[src/rtl/bomb_pkg.sv]
`default_nettype none
// +----------------------------------------------------------------------------+
// | bomb_pkg                                                                   |
// | Shared coordinate width, bomb slot state encoding and blast hit test.      |
// | Revision: 1.0                                                              |
// +----------------------------------------------------------------------------+
package bomb_pkg;

    localparam int COORD_W = 4;

    localparam logic [1:0] SLOT_IDLE  = 2'd0;
    localparam logic [1:0] SLOT_ARMED = 2'd1;
    localparam logic [1:0] SLOT_BLAST = 2'd2;

    // Chebyshev test; one extra bit keeps the magnitude subtraction clean.
    function automatic logic cheb_hit(
        input logic [COORD_W-1:0] bx,
        input logic [COORD_W-1:0] by,
        input logic [COORD_W-1:0] px,
        input logic [COORD_W-1:0] py,
        input logic [COORD_W-1:0] r
    );
        logic [COORD_W:0] dx;
        logic [COORD_W:0] dy;
        dx = (bx >= px) ? ({1'b0, bx} - {1'b0, px}) : ({1'b0, px} - {1'b0, bx});
        dy = (by >= py) ? ({1'b0, by} - {1'b0, py}) : ({1'b0, py} - {1'b0, by});
        return (dx <= {1'b0, r}) && (dy <= {1'b0, r});
    endfunction

endpackage
`default_nettype wire

[src/rtl/bomb_slot.sv]
`default_nettype none
// +----------------------------------------------------------------------------+
// | bomb_slot                                                                  |
// | One player's bomb: arms on a drop, runs the fuse, emits a 1-cycle blast.   |
// | Revision: 1.0                                                              |
// +----------------------------------------------------------------------------+
module bomb_slot
    import bomb_pkg::*;
#(
    parameter int FUSE_TICKS = 500
) (
    input  logic               clk,
    input  logic               reset,
    input  logic               drop,
    input  logic [COORD_W-1:0] x,
    input  logic [COORD_W-1:0] y,
    output logic               act,
    output logic               blast,
    output logic [COORD_W-1:0] bomb_x,
    output logic [COORD_W-1:0] bomb_y
);

    localparam int FUSE_W = (FUSE_TICKS > 2) ? $clog2(FUSE_TICKS) : 1;
    localparam logic [FUSE_W-1:0] FUSE_LOAD = FUSE_W'(FUSE_TICKS - 1);
    localparam logic [FUSE_W-1:0] FUSE_ONE  = FUSE_W'(1);

    logic [1:0]        state;
    logic [1:0]        state_next;
    logic [FUSE_W-1:0] fuse;

    always_ff @(posedge clk) begin
        if (reset) begin
            state <= SLOT_IDLE;
        end else begin
            state <= state_next;
        end
    end

    // Fuse holds the number of ARMED cycles still to run, so the last one ends at 1.
    always_comb begin
        state_next = state;
        case (state)
            SLOT_IDLE:  if (drop) state_next = SLOT_ARMED;
            SLOT_ARMED: if (fuse == FUSE_ONE) state_next = SLOT_BLAST;
            SLOT_BLAST: state_next = SLOT_IDLE;
            default:    state_next = SLOT_IDLE;
        endcase
    end

    always_comb begin
        act   = (state == SLOT_ARMED) || (state == SLOT_BLAST);
        blast = (state == SLOT_BLAST);
    end

    always_ff @(posedge clk) begin
        if (reset) begin
            fuse   <= '0;
            bomb_x <= '0;
            bomb_y <= '0;
        end else if (state == SLOT_IDLE && drop) begin
            fuse   <= FUSE_LOAD;
            bomb_x <= x;
            bomb_y <= y;
        end else if (state == SLOT_ARMED && fuse != '0) begin
            fuse <= fuse - FUSE_ONE;
        end
    end

endmodule
`default_nettype wire

[src/rtl/bomb_blast_resolver.sv]
`default_nettype none
// +----------------------------------------------------------------------------+
// | bomb_blast_resolver                                                        |
// | Two bomb slots, cross-wired blast hit tests and per-player stun timers.    |
// | Revision: 1.0                                                              |
// +----------------------------------------------------------------------------+
module bomb_blast_resolver
    import bomb_pkg::*;
#(
    parameter int FUSE_TICKS   = 500,
    parameter int STUN_TICKS   = 1000,
    parameter int BLAST_RADIUS = 1
) (
    input  logic               clk,
    input  logic               reset,
    input  logic               red_drop_i,
    input  logic [COORD_W-1:0] red_x_i,
    input  logic [COORD_W-1:0] red_y_i,
    input  logic               blue_drop_i,
    input  logic [COORD_W-1:0] blue_x_i,
    input  logic [COORD_W-1:0] blue_y_i,
    output logic               red_stun_o,
    output logic               blue_stun_o,
    output logic               red_bomb_act_o,
    output logic [COORD_W-1:0] red_bomb_x_o,
    output logic [COORD_W-1:0] red_bomb_y_o,
    output logic               blue_bomb_act_o,
    output logic [COORD_W-1:0] blue_bomb_x_o,
    output logic [COORD_W-1:0] blue_bomb_y_o,
    output logic               red_blast_o,
    output logic               blue_blast_o
);

    localparam int STUN_W = (STUN_TICKS > 1) ? $clog2(STUN_TICKS + 1) : 1;
    localparam logic [STUN_W-1:0]  STUN_LOAD = STUN_W'(STUN_TICKS);
    localparam logic [COORD_W-1:0] RADIUS    = COORD_W'(BLAST_RADIUS);

    logic              red_hits_blue;
    logic              blue_hits_red;
    logic [STUN_W-1:0] red_stun_cnt;
    logic [STUN_W-1:0] blue_stun_cnt;

    bomb_slot #(.FUSE_TICKS(FUSE_TICKS)) u_red_slot (
        .clk    (clk),
        .reset  (reset),
        .drop   (red_drop_i),
        .x      (red_x_i),
        .y      (red_y_i),
        .act    (red_bomb_act_o),
        .blast  (red_blast_o),
        .bomb_x (red_bomb_x_o),
        .bomb_y (red_bomb_y_o)
    );

    bomb_slot #(.FUSE_TICKS(FUSE_TICKS)) u_blue_slot (
        .clk    (clk),
        .reset  (reset),
        .drop   (blue_drop_i),
        .x      (blue_x_i),
        .y      (blue_y_i),
        .act    (blue_bomb_act_o),
        .blast  (blue_blast_o),
        .bomb_x (blue_bomb_x_o),
        .bomb_y (blue_bomb_y_o)
    );

    // Each bomb is tested only against the opponent's live position.
    always_comb begin
        red_hits_blue = red_blast_o &&
            cheb_hit(red_bomb_x_o, red_bomb_y_o, blue_x_i, blue_y_i, RADIUS);
        blue_hits_red = blue_blast_o &&
            cheb_hit(blue_bomb_x_o, blue_bomb_y_o, red_x_i, red_y_i, RADIUS);
    end

    always_ff @(posedge clk) begin
        if (reset) begin
            red_stun_cnt  <= '0;
            blue_stun_cnt <= '0;
        end else begin
            if (blue_hits_red) begin
                red_stun_cnt <= STUN_LOAD;
            end else if (red_stun_cnt != '0) begin
                red_stun_cnt <= red_stun_cnt - 1'b1;
            end
            if (red_hits_blue) begin
                blue_stun_cnt <= STUN_LOAD;
            end else if (blue_stun_cnt != '0) begin
                blue_stun_cnt <= blue_stun_cnt - 1'b1;
            end
        end
    end

    always_comb begin
        red_stun_o  = (red_stun_cnt != '0);
        blue_stun_o = (blue_stun_cnt != '0);
    end

endmodule
`default_nettype wire

[config.mk]
export PLATFORM = ihp-sg13g2
export DESIGN_NAME = bomb_blast_resolver
export DESIGN_NICKNAME = d
export VERILOG_FILES = /design/src/rtl/bomb_pkg.sv /design/src/rtl/bomb_slot.sv /design/src/rtl/bomb_blast_resolver.sv
export SDC_FILE = /design/constraint.sdc
export NUM_CORES = 1
export LEC_CHECK = 0
export BUFFER_PORTS_ARGS = -buffer_cell sg13g2_buf_2
export CAP_MARGIN = 20
export CORE_MARGIN = 25
export CORE_UTILIZATION = 55
export CTS_BUF_LIST = sg13g2_buf_16
export CTS_CLUSTER_SIZE = 8
export DETAILED_ROUTE_END_ITERATION = 10
export PLACE_DENSITY = 0.77
export REMOVE_ABC_BUFFERS = 1
export SYNTH_ARGS = -nofsm -noshare
export SYNTH_HDL_FRONTEND = slang
export SYNTH_SLANG_ARGS = --single-unit
[constraint.sdc]
create_clock -name clk -period 2.8 [get_ports clk]
set_clock_uncertainty 0.1 [all_clocks]
set_input_delay 0.42 -clock clk [delete_from_list [all_inputs] [get_ports clk]]
set_output_delay 0.42 -clock clk [all_outputs]
set_load 0.02 [all_outputs]
[ihp-sg13g2_excerpts/config.mk]
# From ihp-sg13g2/config.mk (excerpt)
# The design's config.mk overrides what is set with ?=.
export DONT_USE_CELLS += \
sg13g2_lgcp_1 \
sg13g2_sighold \
sg13g2_slgcp_1 \
sg13g2_dfrbp_2
export IO_PLACER_V ?= Metal2
export IO_PLACER_H ?= Metal3
export CORE_MARGIN ?= 17.5
export PLACE_DENSITY ?= 0.65
export MIN_ROUTING_LAYER    ?= Metal2
export MAX_ROUTING_LAYER    ?= Metal5
[ihp-sg13g2_excerpts/tech.lef]
# From ihp-sg13g2/lef/sg13g2_tech.lef (excerpt)
LAYER Metal2
  TYPE ROUTING ;
  DIRECTION VERTICAL ;
  PITCH 0.48 ;
  WIDTH 0.20 ;
END Metal2
LAYER Metal3
  TYPE ROUTING ;
  DIRECTION HORIZONTAL ;
  PITCH 0.42 ;
  WIDTH 0.20 ;
END Metal3
LAYER Metal4
  TYPE ROUTING ;
  DIRECTION VERTICAL ;
  PITCH 0.48 ;
  WIDTH 0.20 ;
END Metal4
LAYER Metal5
  TYPE ROUTING ;
  DIRECTION HORIZONTAL ;
  PITCH 0.42 ;
  WIDTH 0.20 ;
END Metal5
# From ihp-sg13g2/lef/sg13g2_stdcell.lef (excerpt)
SITE CoreSite
  CLASS CORE ;
  SIZE 0.48 BY 3.78 ;
END CoreSite
[ihp-sg13g2_excerpts/setRC.tcl]
# From ihp-sg13g2/setRC.tcl (excerpt)
# Resistance in kohm and capacitance in pF, per um of wire. Final timing uses extracted values instead.
set_layer_rc -layer Metal2 -resistance 2.53519E-03 -capacitance 1.69121E-04
set_layer_rc -layer Metal3 -resistance 1.54329E-03 -capacitance 1.82832E-04
set_layer_rc -layer Metal4 -resistance 6.31424E-04 -capacitance 1.66454E-04
set_layer_rc -layer Metal5 -resistance 6.84051E-04 -capacitance 8.57431E-05
set_wire_rc -signal -resistance 2.07259E-03 -capacitance 1.73072E-04
set_wire_rc -clock -resistance 2.48603E-03 -capacitance 1.44812E-04
[ihp-sg13g2_excerpts/cells.lib]
/* Parts of the Liberty data used for synthesis and timing (excerpt, values as in the source). It
   holds, for a selection of cell families, the type with the most instances after synthesis (run
   1). It also covers part of the worst setup path after synthesis (run 1). Delay tables are given
   for some arcs of that path, cut to the rows and columns near its slews and loads. Of an arc's
   conditions, only those that set its delay on the path are kept. Further tables are examples, with
   their first few index points only. Other cells, attributes and tables are omitted. */
/* ihp-sg13g2/lib/sg13g2_stdcell_typ_1p20V_25C.lib */
library (sg13g2_stdcell_typ_1p20V_25C) {
  delay_model : table_lookup;
  capacitive_load_unit (1,pf);
  leakage_power_unit : "1pW";
  time_unit : "1ns";
  voltage_unit : "1V";
  nom_temperature : 25;
  nom_voltage : 1.2;
  operating_conditions (sg13g2_stdcell_typ_1p20V_25C) {
    process : 1;
    temperature : 25;
    voltage : 1.2;
  }
  lu_table_template (TIMING_DELAY_7x7ds1) {
    variable_1 : input_net_transition;
    variable_2 : total_output_net_capacitance;
  }
  power_lut_template (passive_POWER_7x1ds1) {
    variable_1 : input_transition_time;
  }
  cell (sg13g2_a21oi_1) {
    area : 9.072;
    cell_leakage_power : 114.477;
    pin (Y) {
      direction : "output";
      function : "!((A1*A2)+B1)";
      max_capacitance : 0.3;
    }
    pin (A1) {
      direction : "input";
      capacitance : 0.00301392;
    }
    pin (A2) {
      direction : "input";
      capacitance : 0.00304949;
    }
    pin (B1) {
      direction : "input";
      capacitance : 0.00287829;
    }
  }
  cell (sg13g2_dfrbpq_1) {
    area : 48.9888;
    cell_leakage_power : 510.516;
    pin (Q) {
      direction : "output";
      function : "IQ";
      max_capacitance : 0.3;
    }
    pin (CLK) {
      direction : "input";
      capacitance : 0.00276968;
      internal_power () {
        rise_power (passive_POWER_7x1ds1) {
          index_1 ("0.0186, 0.0966");
          values ( \
            "0.0110468, 0.0106605" \
          );
        }
      }
    }
    pin (D) {
      direction : "input";
      capacitance : 0.00141962;
    }
    pin (RESET_B) {
      direction : "input";
      capacitance : 0.00508666;
    }
    ff (IQ,IQN) {
      clear : "RESET_B'";
      clocked_on : "CLK";
      next_state : "D";
    }
  }
  cell (sg13g2_mux2_1) {
    area : 18.144;
    pin (X) {
      direction : "output";
      function : "(!S*A0)+(S*A1)";
      max_capacitance : 0.3;
      timing () {
        related_pin : "S";
        timing_sense : negative_unate;
        timing_type : combinational;
        when : "(A0 * !A1)";
        cell_fall (TIMING_DELAY_7x7ds1) {
          index_1 ("0.0186, 0.0966, 0.174");
          index_2 ("0.001, 0.0234, 0.039");
          values ( \
            "0.138607, 0.204684, 0.240811", \
            "0.171992, 0.237997, 0.274246", \
            "0.193266, 0.259153, 0.295551" \
          );
        }
      }
    }
    pin (A0) {
      direction : "input";
      capacitance : 0.00278055;
    }
    pin (A1) {
      direction : "input";
      capacitance : 0.00288461;
    }
    pin (S) {
      direction : "input";
      capacitance : 0.00505031;
    }
  }
  cell (sg13g2_nand2_1) {
    area : 7.2576;
    cell_leakage_power : 81.2456;
    pin (Y) {
      direction : "output";
      function : "!(A*B)";
      max_capacitance : 0.3;
    }
    pin (A) {
      direction : "input";
      capacitance : 0.00288593;
    }
    pin (B) {
      direction : "input";
      capacitance : 0.00297812;
    }
  }
  cell (sg13g2_nor3_1) {
    area : 9.072;
    pin (Y) {
      direction : "output";
      function : "!(A+B+C)";
      max_capacitance : 0.3;
      timing () {
        related_pin : "B";
        timing_sense : negative_unate;
        timing_type : combinational;
        cell_fall (TIMING_DELAY_7x7ds1) {
          index_1 ("0.174, 0.3294, 0.6408");
          index_2 ("0.001, 0.0234");
          values ( \
            "0.071386, 0.158705", \
            "0.0924749, 0.211859", \
            "0.12004, 0.28928" \
          );
        }
      }
    }
    pin (A) {
      direction : "input";
      capacitance : 0.00301098;
    }
    pin (B) {
      direction : "input";
      capacitance : 0.00302226;
    }
    pin (C) {
      direction : "input";
      capacitance : 0.00289876;
    }
  }
  cell (sg13g2_or4_1) {
    area : 14.5152;
    pin (X) {
      direction : "output";
      function : "(A+B+C+D)";
      max_capacitance : 0.3;
      timing () {
        related_pin : "A";
        timing_sense : positive_unate;
        timing_type : combinational;
        cell_fall (TIMING_DELAY_7x7ds1) {
          index_1 ("0.0186, 0.0966");
          index_2 ("0.001, 0.0234");
          values ( \
            "0.186325, 0.273292", \
            "0.21251, 0.299456" \
          );
        }
      }
    }
    pin (A) {
      direction : "input";
      capacitance : 0.00258785;
    }
    pin (B) {
      direction : "input";
      capacitance : 0.00249715;
    }
    pin (C) {
      direction : "input";
      capacitance : 0.00246439;
    }
    pin (D) {
      direction : "input";
      capacitance : 0.00238229;
    }
  }
  cell (sg13g2_xnor2_1) {
    area : 14.5152;
    pin (Y) {
      direction : "output";
      function : "!(A^B)";
      max_capacitance : 0.3;
      timing () {
        related_pin : "B";
        timing_sense : positive_unate;
        timing_type : combinational;
        when : "A";
        cell_fall (TIMING_DELAY_7x7ds1) {
          index_1 ("0.0186, 0.0966");
          index_2 ("0.001, 0.0234");
          values ( \
            "0.0719399, 0.16319", \
            "0.103958, 0.197621" \
          );
        }
      }
    }
    pin (A) {
      direction : "input";
      capacitance : 0.00562179;
    }
    pin (B) {
      direction : "input";
      capacitance : 0.00508831;
    }
  }
}
Yosys cells after proc, flatten, opt, wreduce, memory -nomap -nowiden. Index checks and enable logic that the tools add are counted.

Register bits: 58. Input bits: 20. Word-level logic and storage cells: 88.

Add/subtract/negate cells: 12. $lt $le $gt $ge: 8. Equal/unequal tests: 10. Muxes and demuxes: 18. Reduce and logical (&&, ||, !) cells: 26.

Operator list (number): $mux W10 (4); $sub A4 B4 Y5 (8); $mux W9 (4); $le A5 B1 Y1 const B (4); $mux W5 (4); $reduce_bool A10 Y1 (2); $sub A10 B1 Y10 const B (2); $eq A9 B1 Y1 const B (2); $reduce_bool A9 Y1 (2); $sub A9 B1 Y9 const B (2); $ge A4 B4 Y1 (4); $logic_and A1 B1 Y1 (8); $mux W2 (4); $pmux W2 S2 (2); $reduce_bool A2 Y1 (4); $reduce_or A2 Y1 (4); $eq A2 B1 Y1 const B (2); $eq A2 B2 Y1 const B (2); $logic_not A2 Y1 (2); $ne A2 B1 Y1 const B (2); $ne A2 B2 Y1 const B (2); $reduce_and A2 Y1 (2); $logic_or A1 B1 Y1 (2).

Longest topological paths before layout. Gate-level depths: netlist (run 1).

Depth after elaboration: 6. Mapped depth: 10. Gate-level depth less buffers: 8.

By module. A second synthesis (run 1) with hierarchy kept.

Cell total of the unflattened synthesis: 480. Area total of the unflattened synthesis: 6923.6 um2.

Modules (own cells, without submodules): bomb_slot (instances 2, cells each 106, area an instance 1792.6 um2, sequential area each 930.8 um2); bomb_blast_resolver (instances 1, cells each 268, area an instance 3338.3 um2, sequential area each 979.8 um2).

Least setup slack after synthesis (run 1). Ideal clock, no wire load.

Path kind: input -> register. From: in red_x_i[1]. To: reg red_stun_cnt[3]. Library setup time: 126 ps. Arrival time: 1564 ps. Path slack: 1009 ps. Cell stages on the path: 9. Path through: nand2b_1 -> a221oi_1 -> nor3_1 -> o21ai_1 -> mux2_1 -> xnor2_1 -> or4_1 -> buf_2 -> a21oi_1.

Longest elaborated chain between the ends: 6.

RTL lines: start, declared (line bomb_blast_resolver.sv:17) `input logic [COORD_W-1:0] red_x_i,`; $sub A4 B4 Y5 or $ge A4 B4 Y1 (tied branches) (line bomb_pkg.sv:25) `dx = (bx >= px) ? ({1'b0, bx} - {1'b0, px}) : ({1'b0, px} - {1'b0, bx});`; $mux W5 (*) (line bomb_pkg.sv:25); $le A5 B1 Y1 (*) (line bomb_pkg.sv:27) `return (dx <= {1'b0, r}) && (dy <= {1'b0, r});`; $logic_and A1 B1 Y1 (*) (line bomb_pkg.sv:27); $logic_and A1 B1 Y1 (*) (line bomb_blast_resolver.sv:71) `blue_hits_red = blue_blast_o &&`; $mux W10 or $reduce_bool A2 Y1 (tied branches); end signal, assigned (line bomb_blast_resolver.sv:83) `red_stun_cnt <= red_stun_cnt - 1'b1;`; end, declared (line bomb_blast_resolver.sv:40) `logic [STUN_W-1:0] red_stun_cnt;`.

Every way passes the cells marked *; elsewhere a longest branch is shown, timed or not. A chain may end at the register's enable or synchronous reset.

Worst setup path in the final report (run 1). Same ends and word-level chain as after synthesis.

The excerpt's cells in the synthesized netlist (run 1).
Cells by type: a21oi_1 (number 70, area of all instances 635.0 um2); dfrbpq_1 (number 58, area of all instances 2841.4 um2); nand2_1 (number 52, area of all instances 377.4 um2); nor3_1 (number 33, area of all instances 299.4 um2); xnor2_1 (number 12, area of all instances 174.2 um2); or4_1 (number 4, area of all instances 58.1 um2); mux2_1 (number 3, area of all instances 54.4 um2); other types (26) (number 221, area of all instances 2102.7 um2); all cells (number 453, area of all instances 6542.6 um2).

Slew, load and delay along the worst setup path after synthesis (run 1). Ideal clock, no wire load.

Path kind: input -> register. Arrival at the input port: 0.4200 ns.

Arcs: nand2b_1 (arc A_N -> Y, transitions fall -> fall, input slew 0.0000 ns, load 0.0118 pF, arc delay 0.1013 ns, output arrival 0.5213 ns); a221oi_1 (arc B1 -> Y, transitions fall -> rise, input slew 0.0945 ns, load 0.0099 pF, arc delay 0.2027 ns, output arrival 0.7240 ns); nor3_1 (arc B -> Y, transitions rise -> fall, input slew 0.1929 ns, load 0.0032 pF, arc delay 0.0827 ns, output arrival 0.8067 ns); o21ai_1 (arc A2 -> Y, transitions fall -> rise, input slew 0.0543 ns, load 0.0051 pF, arc delay 0.1013 ns, output arrival 0.9081 ns); mux2_1 (arc S -> X, transitions rise -> fall, input slew 0.0911 ns, load 0.0051 pF, arc delay 0.1816 ns, output arrival 1.0897 ns); xnor2_1 (arc B -> Y, transitions fall -> fall, input slew 0.0417 ns, load 0.0084 pF, arc delay 0.1118 ns, output arrival 1.2015 ns); or4_1 (arc A -> X, transitions fall -> fall, input slew 0.0729 ns, load 0.0026 pF, arc delay 0.2107 ns, output arrival 1.4121 ns); buf_2 (arc A -> X, transitions fall -> fall, input slew 0.0419 ns, load 0.0182 pF, arc delay 0.0952 ns, output arrival 1.5074 ns); a21oi_1 (arc A1 -> Y, transitions fall -> rise, input slew 0.0413 ns, load 0.0014 pF, arc delay 0.0568 ns, output arrival 1.5642 ns).

Arrival time: 1.5642 ns. Required time: 2.5735 ns. Path slack: 1.0093 ns.

==> results.md, run 1 <==
- Via density per instance: 5.78
- DRT Wirelength: 11800 um
- Seq cells post-synth: 58
- Initial antenna violation count: 0
- Post_cts resized: 0
- Max-fanout violation count: 1
- Height of the die: 159 um
- Io pins: 42
- Global-route wire length before repair: 19000 um
- Clk slew on worst S/H paths: 0.02 ns
- Fill cells: 575
- Failing checks: fanout limit
- CTS Sinks: 58
- RSZ-0062 raised after global routing: false
- Fmax achieved: 0.549 GHz
- Compound-Gate Fraction of Synth Area: 17.3%
- Leak pwr: 262 nW
- Tightest Pin Transition: 0.340 ns
- Metal3 wire len: 5110 um
- Mapped Cells: 453
- Ys Warns: 1
- Final setup fails: 0
- CTS H-tree depth: 4
- Yosys cell types: 33
- Critical path class: primary input to flip-flop
- PwrDens: 377 nW/um^2
- Crit path DAT: 1.80 ns
- CP delay by family, top: simple AND/OR/NAND/NOR gates
- Share of cells above drive strength 1: 11.7%
- Leading area contributor after synthesis: dfrbpq_1
- Metal4 wire len: 224 um
- Number of port buffers: 41
- Fin. Hold Viols: 0
- Post-synthesis xor/xnor area fraction: 4.44%
- Placer Congestion: 0.491
- Num rows: 28
- # Post-CTS Setup Buffers: 0
- Critical Path Slowest Stage Cell: or4_1
- Root buf cell: buf_16
- Avg Synthesized Cell Area: 14.4 um^2
- CTS tree: built
- Worst vdd ir: 3.40 mV
- Vias in the first global route: 3286
- Critical Path Fanout Max: 6
- Initial DRC count: 200
- Mux cell area share after synthesis: 0.832%
- Die Footprint: 25300 um^2
- Top FF cell, synth: dfrbpq_1
- Ant. Diodes: 0
- Crit path buf inv count: 1
- Crit. End Element: flip-flop
- Tcrit/Tclk final: 65.1%
- Setup WS pre-CTS: 0.783 ns
- ANT nets after route: 0
- CTS hold repair buffers: 0
- GRT Util Overall: 6.35%
- Status: finished, violations left
- Pwr Total: 3.03 mW
- Nets: 582
- DPL Wire Length: 9330 um
- Area of the core: 11500 um^2
- CP max stage delay: 0.31 ns
- Clk buf depth: 2
- Largest net degree at the start of global routing: 17
- Simple-gate share of the synthesized area: 29.8%
- # DRC: 0
- Clock latency on the worst-skew pair: 0.21 ns
- Commonest non-fill, non-tap cell in the layout: a21oi_1
- Routed len/inst: 20.8 um
- Slew Limit Fails: 0
- Die span in x: 159 um
- Fin Setup TNS: 0 ns
- Worst min-delay path class: flip-flop to flip-flop
- Most frequent cells in the layout: a21oi_1, dfrbpq_1, tiehi
- Final worst slack: 0.977 ns
- Area Growth Syn to Fin: 23.1%
- Dominant cells by area after synthesis: dfrbpq_1, a21oi_1, nand2_1
- Well-Tap Cells: 0
- Main combinational cell family by area after synthesis: simple AND/OR/NAND/NOR gates
- Inserted Clock Buffers: 17
- Fin Hold WS: 0.197 ns
- Minimum clock period: 1.82 ns
- Crit path launch type: primary input
- Worst Path Required: 2.78 ns
- Starting Density: 57.0%
- Routed length on Metal2: 6420 um
- TritonRoute pass-1 iters: 4
- Cell Area, Synth: 6540 um^2
- Cell Chain, Critical Path: buf_2 -> nand2b_1 -> a221oi_1 -> nor3_1 -> o21ai_1 -> mux2_1 -> xnor2_1 -> or4_1 -> a21oi_1
- Overflow after GRT: 0
- DR vias: 3272
- Post-synth top area share: 43.4%
- Post-synthesis sequential area ratio: 43.4%
- Total of max-cap violations: 0
- Slew headroom: 86.4%
[power breakdown]
part	switching [mW]	total (mW)	internal [mW]
Combinational	0.282	0.505	0.223
Clock	0.314	1.19	0.880
Sequential	0.0565	1.34	1.28
Total	0.653	3.03	2.38
[state kept, by name, summed over array words and instances (netlist names)]
| signal | cells |
|---|---|
| red_stun_cnt | 10 |
| u_red_slot.state | 2 |
| u_blue_slot.fuse | 9 |
| u_blue_slot.bomb_y | 4 |
| blue_stun_cnt | 10 |
| u_blue_slot.bomb_x | 4 |
| u_red_slot.bomb_x | 4 |
| u_blue_slot.state | 2 |
| u_red_slot.bomb_y | 4 |
| u_red_slot.fuse | 9 |
[logic make-up (layout without fill, tap and decap cells)]
kind of cell	after synthesis	in the layout
buf+inv	38	94
mux	3	3
other cells	1	58
flops	58	58
simple gates	216	216
compound gates	117	117
xor+xnor	20	20
[Yosys cell counts, types with 3 or more instances]
cell type,instances
mux2_1,3
or3_1,3
nor3_1,33
o21ai_1,29
or4_1,4
xor2_1,8
a221oi_1,6
nor2b_1,27
nand2b_1,29
and3_1,4
nor2_1,25
buf_1,20
a21oi_1,70
a22oi_1,4
nand3_1,4
nand4_1,5
nand3b_1,3
inv_1,15
dfrbpq_1,58
a21o_1,8
and2_1,9
or2_1,7
nand2_1,52
xnor2_1,12
[metrics by stage]
step	std cells	util, %	area [um^2]
3_5_place_dp	543	63.1	7250
2_1_floorplan	487	-	6770
3_3_place_gp	543	63.1	7250
6_report	566	70.1	8050
5_1_grt	566	70.1	8050
4_1_cts	566	70.1	8050
[area by class of cell]
type                    count  area, um^2  share of cell area (%)
repair buffers             56         481                    5.97
multi-input cells         356        3430                    42.5
inverters                  15        81.6                    1.01
clock buffers              17         771                    9.57
clock inverters             6        32.7                   0.405
tie cells                  58         421                    5.23
flip-flops and latches     58        2840                    35.3
[routing by layer]
| metal | GRT usage (%) | up-vias | share of wire [%] |
|---|---|---|---|
| Metal3 | 10.1 | 59 | 43 |
| Metal4 | 0 | 0 | 1.9 |
| Metal1 | - | 1768 | - |
| Metal2 | 16.0 | 1445 | 55 |
| Metal5 | 0 | - | 0 |
[worst paths after layout]
kind | from | to | slack (ns) | cells after the start
min reg2reg | u_blue_slot.state[1]$_SDFFE_PP0P_ | u_blue_slot.state[0]$_SDFFE_PP0P_ | 0.20 | 1
min | u_blue_slot.state[1]$_SDFFE_PP0P_ | u_blue_slot.state[0]$_SDFFE_PP0P_ | 0.20 | 1
max | red_x_i[1] | red_stun_cnt[3]$_SDFFE_PP0P_ | 0.98 | 9
max reg2reg | u_blue_slot.bomb_x[1]$_SDFFE_PP0P_ | red_stun_cnt[3]$_SDFFE_PP0P_ | 1.03 | 8
No activity file was read; power rests on OpenSTA's default activity.
==> inputs of run 2 (changes only) <==
Clock period 2.8 ns to 1.7 ns, I/O delays scaled along.
==> run 2 against run 1 <==
  * The run still ends with fanout limit unresolved
  * First-iteration DRC count decreased by 9.5%
  * Setup slack got worse by 0.88 ns
  * Critical path depth stayed put
  * Clock power up 66%
  * Power is 66% higher
==> results.md, run 2 (same netlist as run 1, synthesis figures left out) <==
- CTS tree: built
- Tightest Pin Transition: 0.354 ns
- CTS Sinks: 58
- DR vias: 3489
- Status: finished, violations left
- Fill cells: 548
- Largest net degree at the start of global routing: 17
- DPL Wire Length: 9650 um
- DP Area: 7530 um^2
- TritonRoute pass-1 iters: 4
- RSZ-0062 raised after global routing: true
- Leak pwr: 242 nW
- Share of cells above drive strength 1: 13.3%
- Worst Reg2Reg Path Length in Cells: 9
- Crit. End Element: flip-flop
- Final Instance Area: 8420 um^2
- # DRC: 0
- Most frequent cells in the layout: a21oi_1, tiehi, dfrbpq_1, buf_1, nand2_1
- Final setup fails: 0
- Fin Setup TNS: 0 ns
- Total of max-cap violations: 0
- Die span in x: 159 um
- Critical Path Fanout Max: 8
- Critical R2R Capture: blue_stun_cnt[0]$_SDFFE_PP0P_
- Max-fanout violation count: 1
- Height of the die: 159 um
- Critical path class: flip-flop to flip-flop
- Nets: 625
- Tcrit/Tclk final: 94.4%
- Worst Path Required: 1.69 ns
- Root buf cell: buf_16
- Worst vdd ir: 5.91 mV
- Final core occ: 73.4%
- Hold Path Depth: 3
- Clock latency on the worst-skew pair: 0.21 ns
- Via density per instance: 5.73
- Failing checks: fanout limit
- Hold Path End: u_red_slot.bomb_y[3]$_SDFFE_PP0P_
- Area of the core: 11500 um^2
- Overflow after GRT: 0
- Reg area: 2850 um^2
- Area Growth Syn to Fin: 28.8%
- R2r setup slk: 0.1 ns
- Crit path launch type: flip-flop
- Routed len/inst: 20.7 um
- Num rows: 28
- CTS H-tree depth: 4
- Worst r2r src: u_red_slot.bomb_y[1]$_SDFFE_PP0P_
- Multi-input logic area: 3460 um^2
- Ant. Diodes: 0
- Clk slew on worst S/H paths: 0.02 ns
- Io pins: 42
- ANT nets after route: 0
- Slew headroom: 85.9%
- Regs by FF count: blue_stun_cnt (10), red_stun_cnt (10)
- Slew Limit Fails: 0
- Crit path DAT: 1.60 ns
- GRT Util Overall: 6.88%
- Initial antenna violation count: 0
- Worst min-delay path class: primary input to flip-flop
- Global-route wire length before repair: 20500 um
- Vias in the first global route: 3419
- Number of port buffers: 41
- Fin Hold WS: 0.143 ns
- HP Start: red_y_i[3]
- Well-Tap Cells: 0
- Clk buf depth: 2
- Placer Congestion: 0.498
- PwrDens: 599 nW/um^2
- Commonest non-fill, non-tap cell in the layout: a21oi_1
- Fin. Hold Viols: 0
- DRT Wirelength: 12600 um
- Die Footprint: 25300 um^2
- Finished Layout Cells: 609
- Fmax achieved: 0.623 GHz
- Minimum clock period: 1.60 ns
- Inserted Clock Buffers: 17
- Starting Density: 57.0%
- Initial DRC count: 181
- Placed cell count: 580
## run 2: cell types whose count changed in the layout (fill, tap and decap cells not counted), sizes merged
cell,change
buf,+43
## run 2: worst max path at each step
| stage | start | endpoint | depth (start not counted) |
|---|---|---|---|
| detailed placement | red_x_i[0] | red_stun_cnt[4]$_SDFFE_PP0P_ | 10 |
| finish | u_red_slot.bomb_y[1]$_SDFFE_PP0P_ | blue_stun_cnt[0]$_SDFFE_PP0P_ | 9 |
| floorplan | u_red_slot.bomb_y[1]$_SDFFE_PP0P_ | blue_stun_cnt[0]$_SDFFE_PP0P_ | 8 |
| global route | u_blue_slot.bomb_x[1]$_SDFFE_PP0P_ | red_stun_cnt[6]$_SDFFE_PP0P_ | 9 |
| global placement | red_x_i[0] | red_stun_cnt[4]$_SDFFE_PP0P_ | 10 |
| CTS | u_blue_slot.bomb_x[1]$_SDFFE_PP0P_ | red_stun_cnt[3]$_SDFFE_PP0P_ | 8 |
## run 2: power by group
part | internal (mW) | switching (mW) | total, mW
combinational | 0.395 | 0.487 | 0.882
sequential | 2.11 | 0.0913 | 2.20
clock | 1.45 | 0.520 | 1.97
## run 2: timing repair
action                     in CTS  in global routing
gates resized for setup         0                 11
setup buffers                   0                  6
setup endpoints to repair       0                 21
hold buffers                    0                  0
## run 2: metrics by stage
stage               worst slack, ns  power, mW
floorplan                    0.0218       2.81
global placement           -0.00525       3.04
detailed placement          -0.0666       3.06
CTS                          0.0419       5.06
global route                -0.0151       5.27
finish                       0.0954       5.05
## run 2: area by class of cell
cell class                 instances  share of cell area, %
inverter                          15                  0.969
clock buffer                      17                   9.15
sequential                        58                   33.8
multi-input combinational        356                   41.1
timing repair buffer              99                   9.63
tie                               58                   5.00
clock inverter                     6                  0.388
## run 2: routing by layer
layer / track usage (%) / wire (um)
Metal3: 9.91 / 5190
Metal4: 0.105 / 519
Metal2: 18.5 / 6880
Metal5: 0 / 0
## run 2: worst max-delay path, stage by stage (launching register included)
cell	delay (ns)
dfrbpq_1	0.19
nor2b_1	0.13
a21o_1	0.12
a221oi_1	0.11
o21ai_1	0.19
or3_2	0.15
nand4_1	0.11
o21ai_1	0.13
buf_4	0.14
and3_1	0.11
==> inputs of run 3 (changes only) <==
Settings changed: CTS_CLUSTER_DIAMETER set to 60, MAX_ROUTING_LAYER set to Metal4, SKIP_LAST_GASP set to 1.
==> run 3 against run 2 <==
  * Final cell count unchanged
  * Core utilization unchanged
  * Critical path depth unchanged
  * Setup slack better by 0.00062 ns
  * Global-route usage up 2.6 points
  * Non-clock buffer count unchanged
  * The flow still finishes with violations (fanout limit)
  * First-iteration DRC count up 8.3%
  * Wire length about the same
  * Clock power about the same
  * Fmax about the same
==> results.md, run 3 (same netlist as run 1, synthesis figures left out) <==
- Status: finished, violations left
- Failing checks: fanout limit
- Global-route wire length before repair: 20600 um
- Commonest non-fill, non-tap cell in the layout: a21oi_1
- Fmax achieved: 0.623 GHz
- Routed len/inst: 20.7 um
- Area of the core: 11500 um^2
- Nets: 625
- RSZ-0062 raised after global routing: true
- Critical path class: flip-flop to flip-flop
- Well-Tap Cells: 0
- DRT Wirelength: 12600 um
- Tightest Pin Transition: 0.357 ns
- Area Growth Syn to Fin: 28.8%
- Number of port buffers: 41
- ANT nets after route: 0
- Final setup fails: 0
- CTS H-tree depth: 4
- Inserted Clock Buffers: 17
- # DRC: 0
- Clk buf depth: 2
- Initial DRC count: 196
- Max-fanout violation count: 1
- Worst vdd ir: 5.92 mV
- Fin. Hold Viols: 0
- Placer Congestion: 0.614
- Regs by FF count: blue_stun_cnt (10), red_stun_cnt (10)
- Tcrit/Tclk final: 94.4%
- GRT Util Overall: 9.52%
- Hold Path Depth: 3
- Setup WS pre-CTS: -0.0666 ns
- Vias in the first global route: 3441
- Clk slew on worst S/H paths: 0.02 ns
- Share of cells above drive strength 1: 13.3%
- DPL Wire Length: 9650 um
- Pwr Total: 5.05 mW
- PwrDens: 600 nW/um^2
- Height of the die: 159 um
- Fill cells: 548
- Clock latency on the worst-skew pair: 0.21 ns
- Via density per instance: 5.70
- Initial antenna violation count: 0
- Die Footprint: 25300 um^2
- Num rows: 28
- Critical Path Fanout Max: 8
- Worst Path Required: 1.69 ns
- Total of max-cap violations: 0
- Leak pwr: 242 nW
- Largest net degree at the start of global routing: 17
- TritonRoute pass-1 iters: 4
- CTS Sinks: 58
- Slew Limit Fails: 0
- Ant. Diodes: 0
- DR vias: 3474
- Crit path launch type: flip-flop
- Root buf cell: buf_16
- Worst Reg2Reg Path Length in Cells: 9
- Io pins: 42
- Most frequent cells in the layout: a21oi_1, tiehi, dfrbpq_1, buf_1, nand2_1
- CTS tree: built
- Worst min-delay path class: primary input to flip-flop
- Slew headroom: 85.8%
- Overflow after GRT: 0
- Minimum clock period: 1.60 ns
- Crit. End Element: flip-flop
- Final worst slack: 0.0960 ns
- Starting Density: 57.0%
- Die span in x: 159 um
- Crit path DAT: 1.60 ns
## run 3: repair_timing
action	4_1_cts	5_1_grt
endpoints found under the setup margin	0	21
resized for setup	0	11
hold buffers	0	0
setup buffers	0	6
hold endpoints to repair	0	0
## run 3: final timing paths
kind                                                         from  slack [ns]                                end
worst min register to register   u_blue_slot.fuse[0]$_SDFFE_PP0P_        0.20  u_blue_slot.state[1]$_SDFFE_PP0P_
worst max-delay path            u_red_slot.bomb_y[1]$_SDFFE_PP0P_         0.1      blue_stun_cnt[0]$_SDFFE_PP0P_
worst min-delay path                                   red_y_i[2]        0.14  u_red_slot.bomb_y[2]$_SDFFE_PP0P_
worst max register to register  u_red_slot.bomb_y[1]$_SDFFE_PP0P_         0.1      blue_stun_cnt[0]$_SDFFE_PP0P_
## run 3: worst max-delay path, cell delays in order (launching register included)
cell,delay (ns)
dfrbpq_1,0.19
nor2b_1,0.13
a21o_1,0.12
a221oi_1,0.11
o21ai_1,0.19
or3_2,0.15
nand4_1,0.11
o21ai_1,0.13
buf_4,0.14
and3_1,0.11
## run 3: final cells by class
| class | count | area [um^2] | area share, % |
|---|---|---|---|
| Timing Repair Buffer | 99 | 811 | 9.63 |
| Tie cell | 58 | 421 | 5.00 |
| Clock inverter | 6 | 32.7 | 0.388 |
| Multi-Input combinational cell | 356 | 3460 | 41.1 |
| Sequential cell | 58 | 2850 | 33.8 |
| Clock buffer | 17 | 771 | 9.15 |
| Inverter | 15 | 81.6 | 0.969 |
## run 3: layer usage
| layer | up-vias | share of wire, % | wire [um] | GRT usage, % |
|---|---|---|---|---|
| Metal1 | 1855 | - | - | - |
| Metal2 | 1529 | 55 | 6950 | 18.4 |
| Metal3 | 90 | 41 | 5180 | 9.95 |
| Metal4 | 0 | 3.6 | 456 | 0.105 |
| Metal5 | - | 0 | 0 | - |
## run 3: where the power goes
part | switching [mW] | total (mW) | internal (mW)
registers | 0.0914 | 2.20 | 2.11
logic | 0.487 | 0.883 | 0.395
clock network | 0.522 | 1.97 | 1.45
total | 1.10 | 5.05 | 3.95
## run 3: metrics by stage
step	cell area, um^2	setup TNS (ns)	hold slack (ns)	instances	util, %
final	8420	0	0.143	609	73.4
after global routing	8420	-0.0177	0.138	609	73.4
after CTS	8330	0	0.131	603	72.6
after detailed placement	7530	-0.590	0.193	580	65.6
after global placement	7530	-0.0201	0.187	580	65.6
after floorplan	6770	0	0.166	487	-
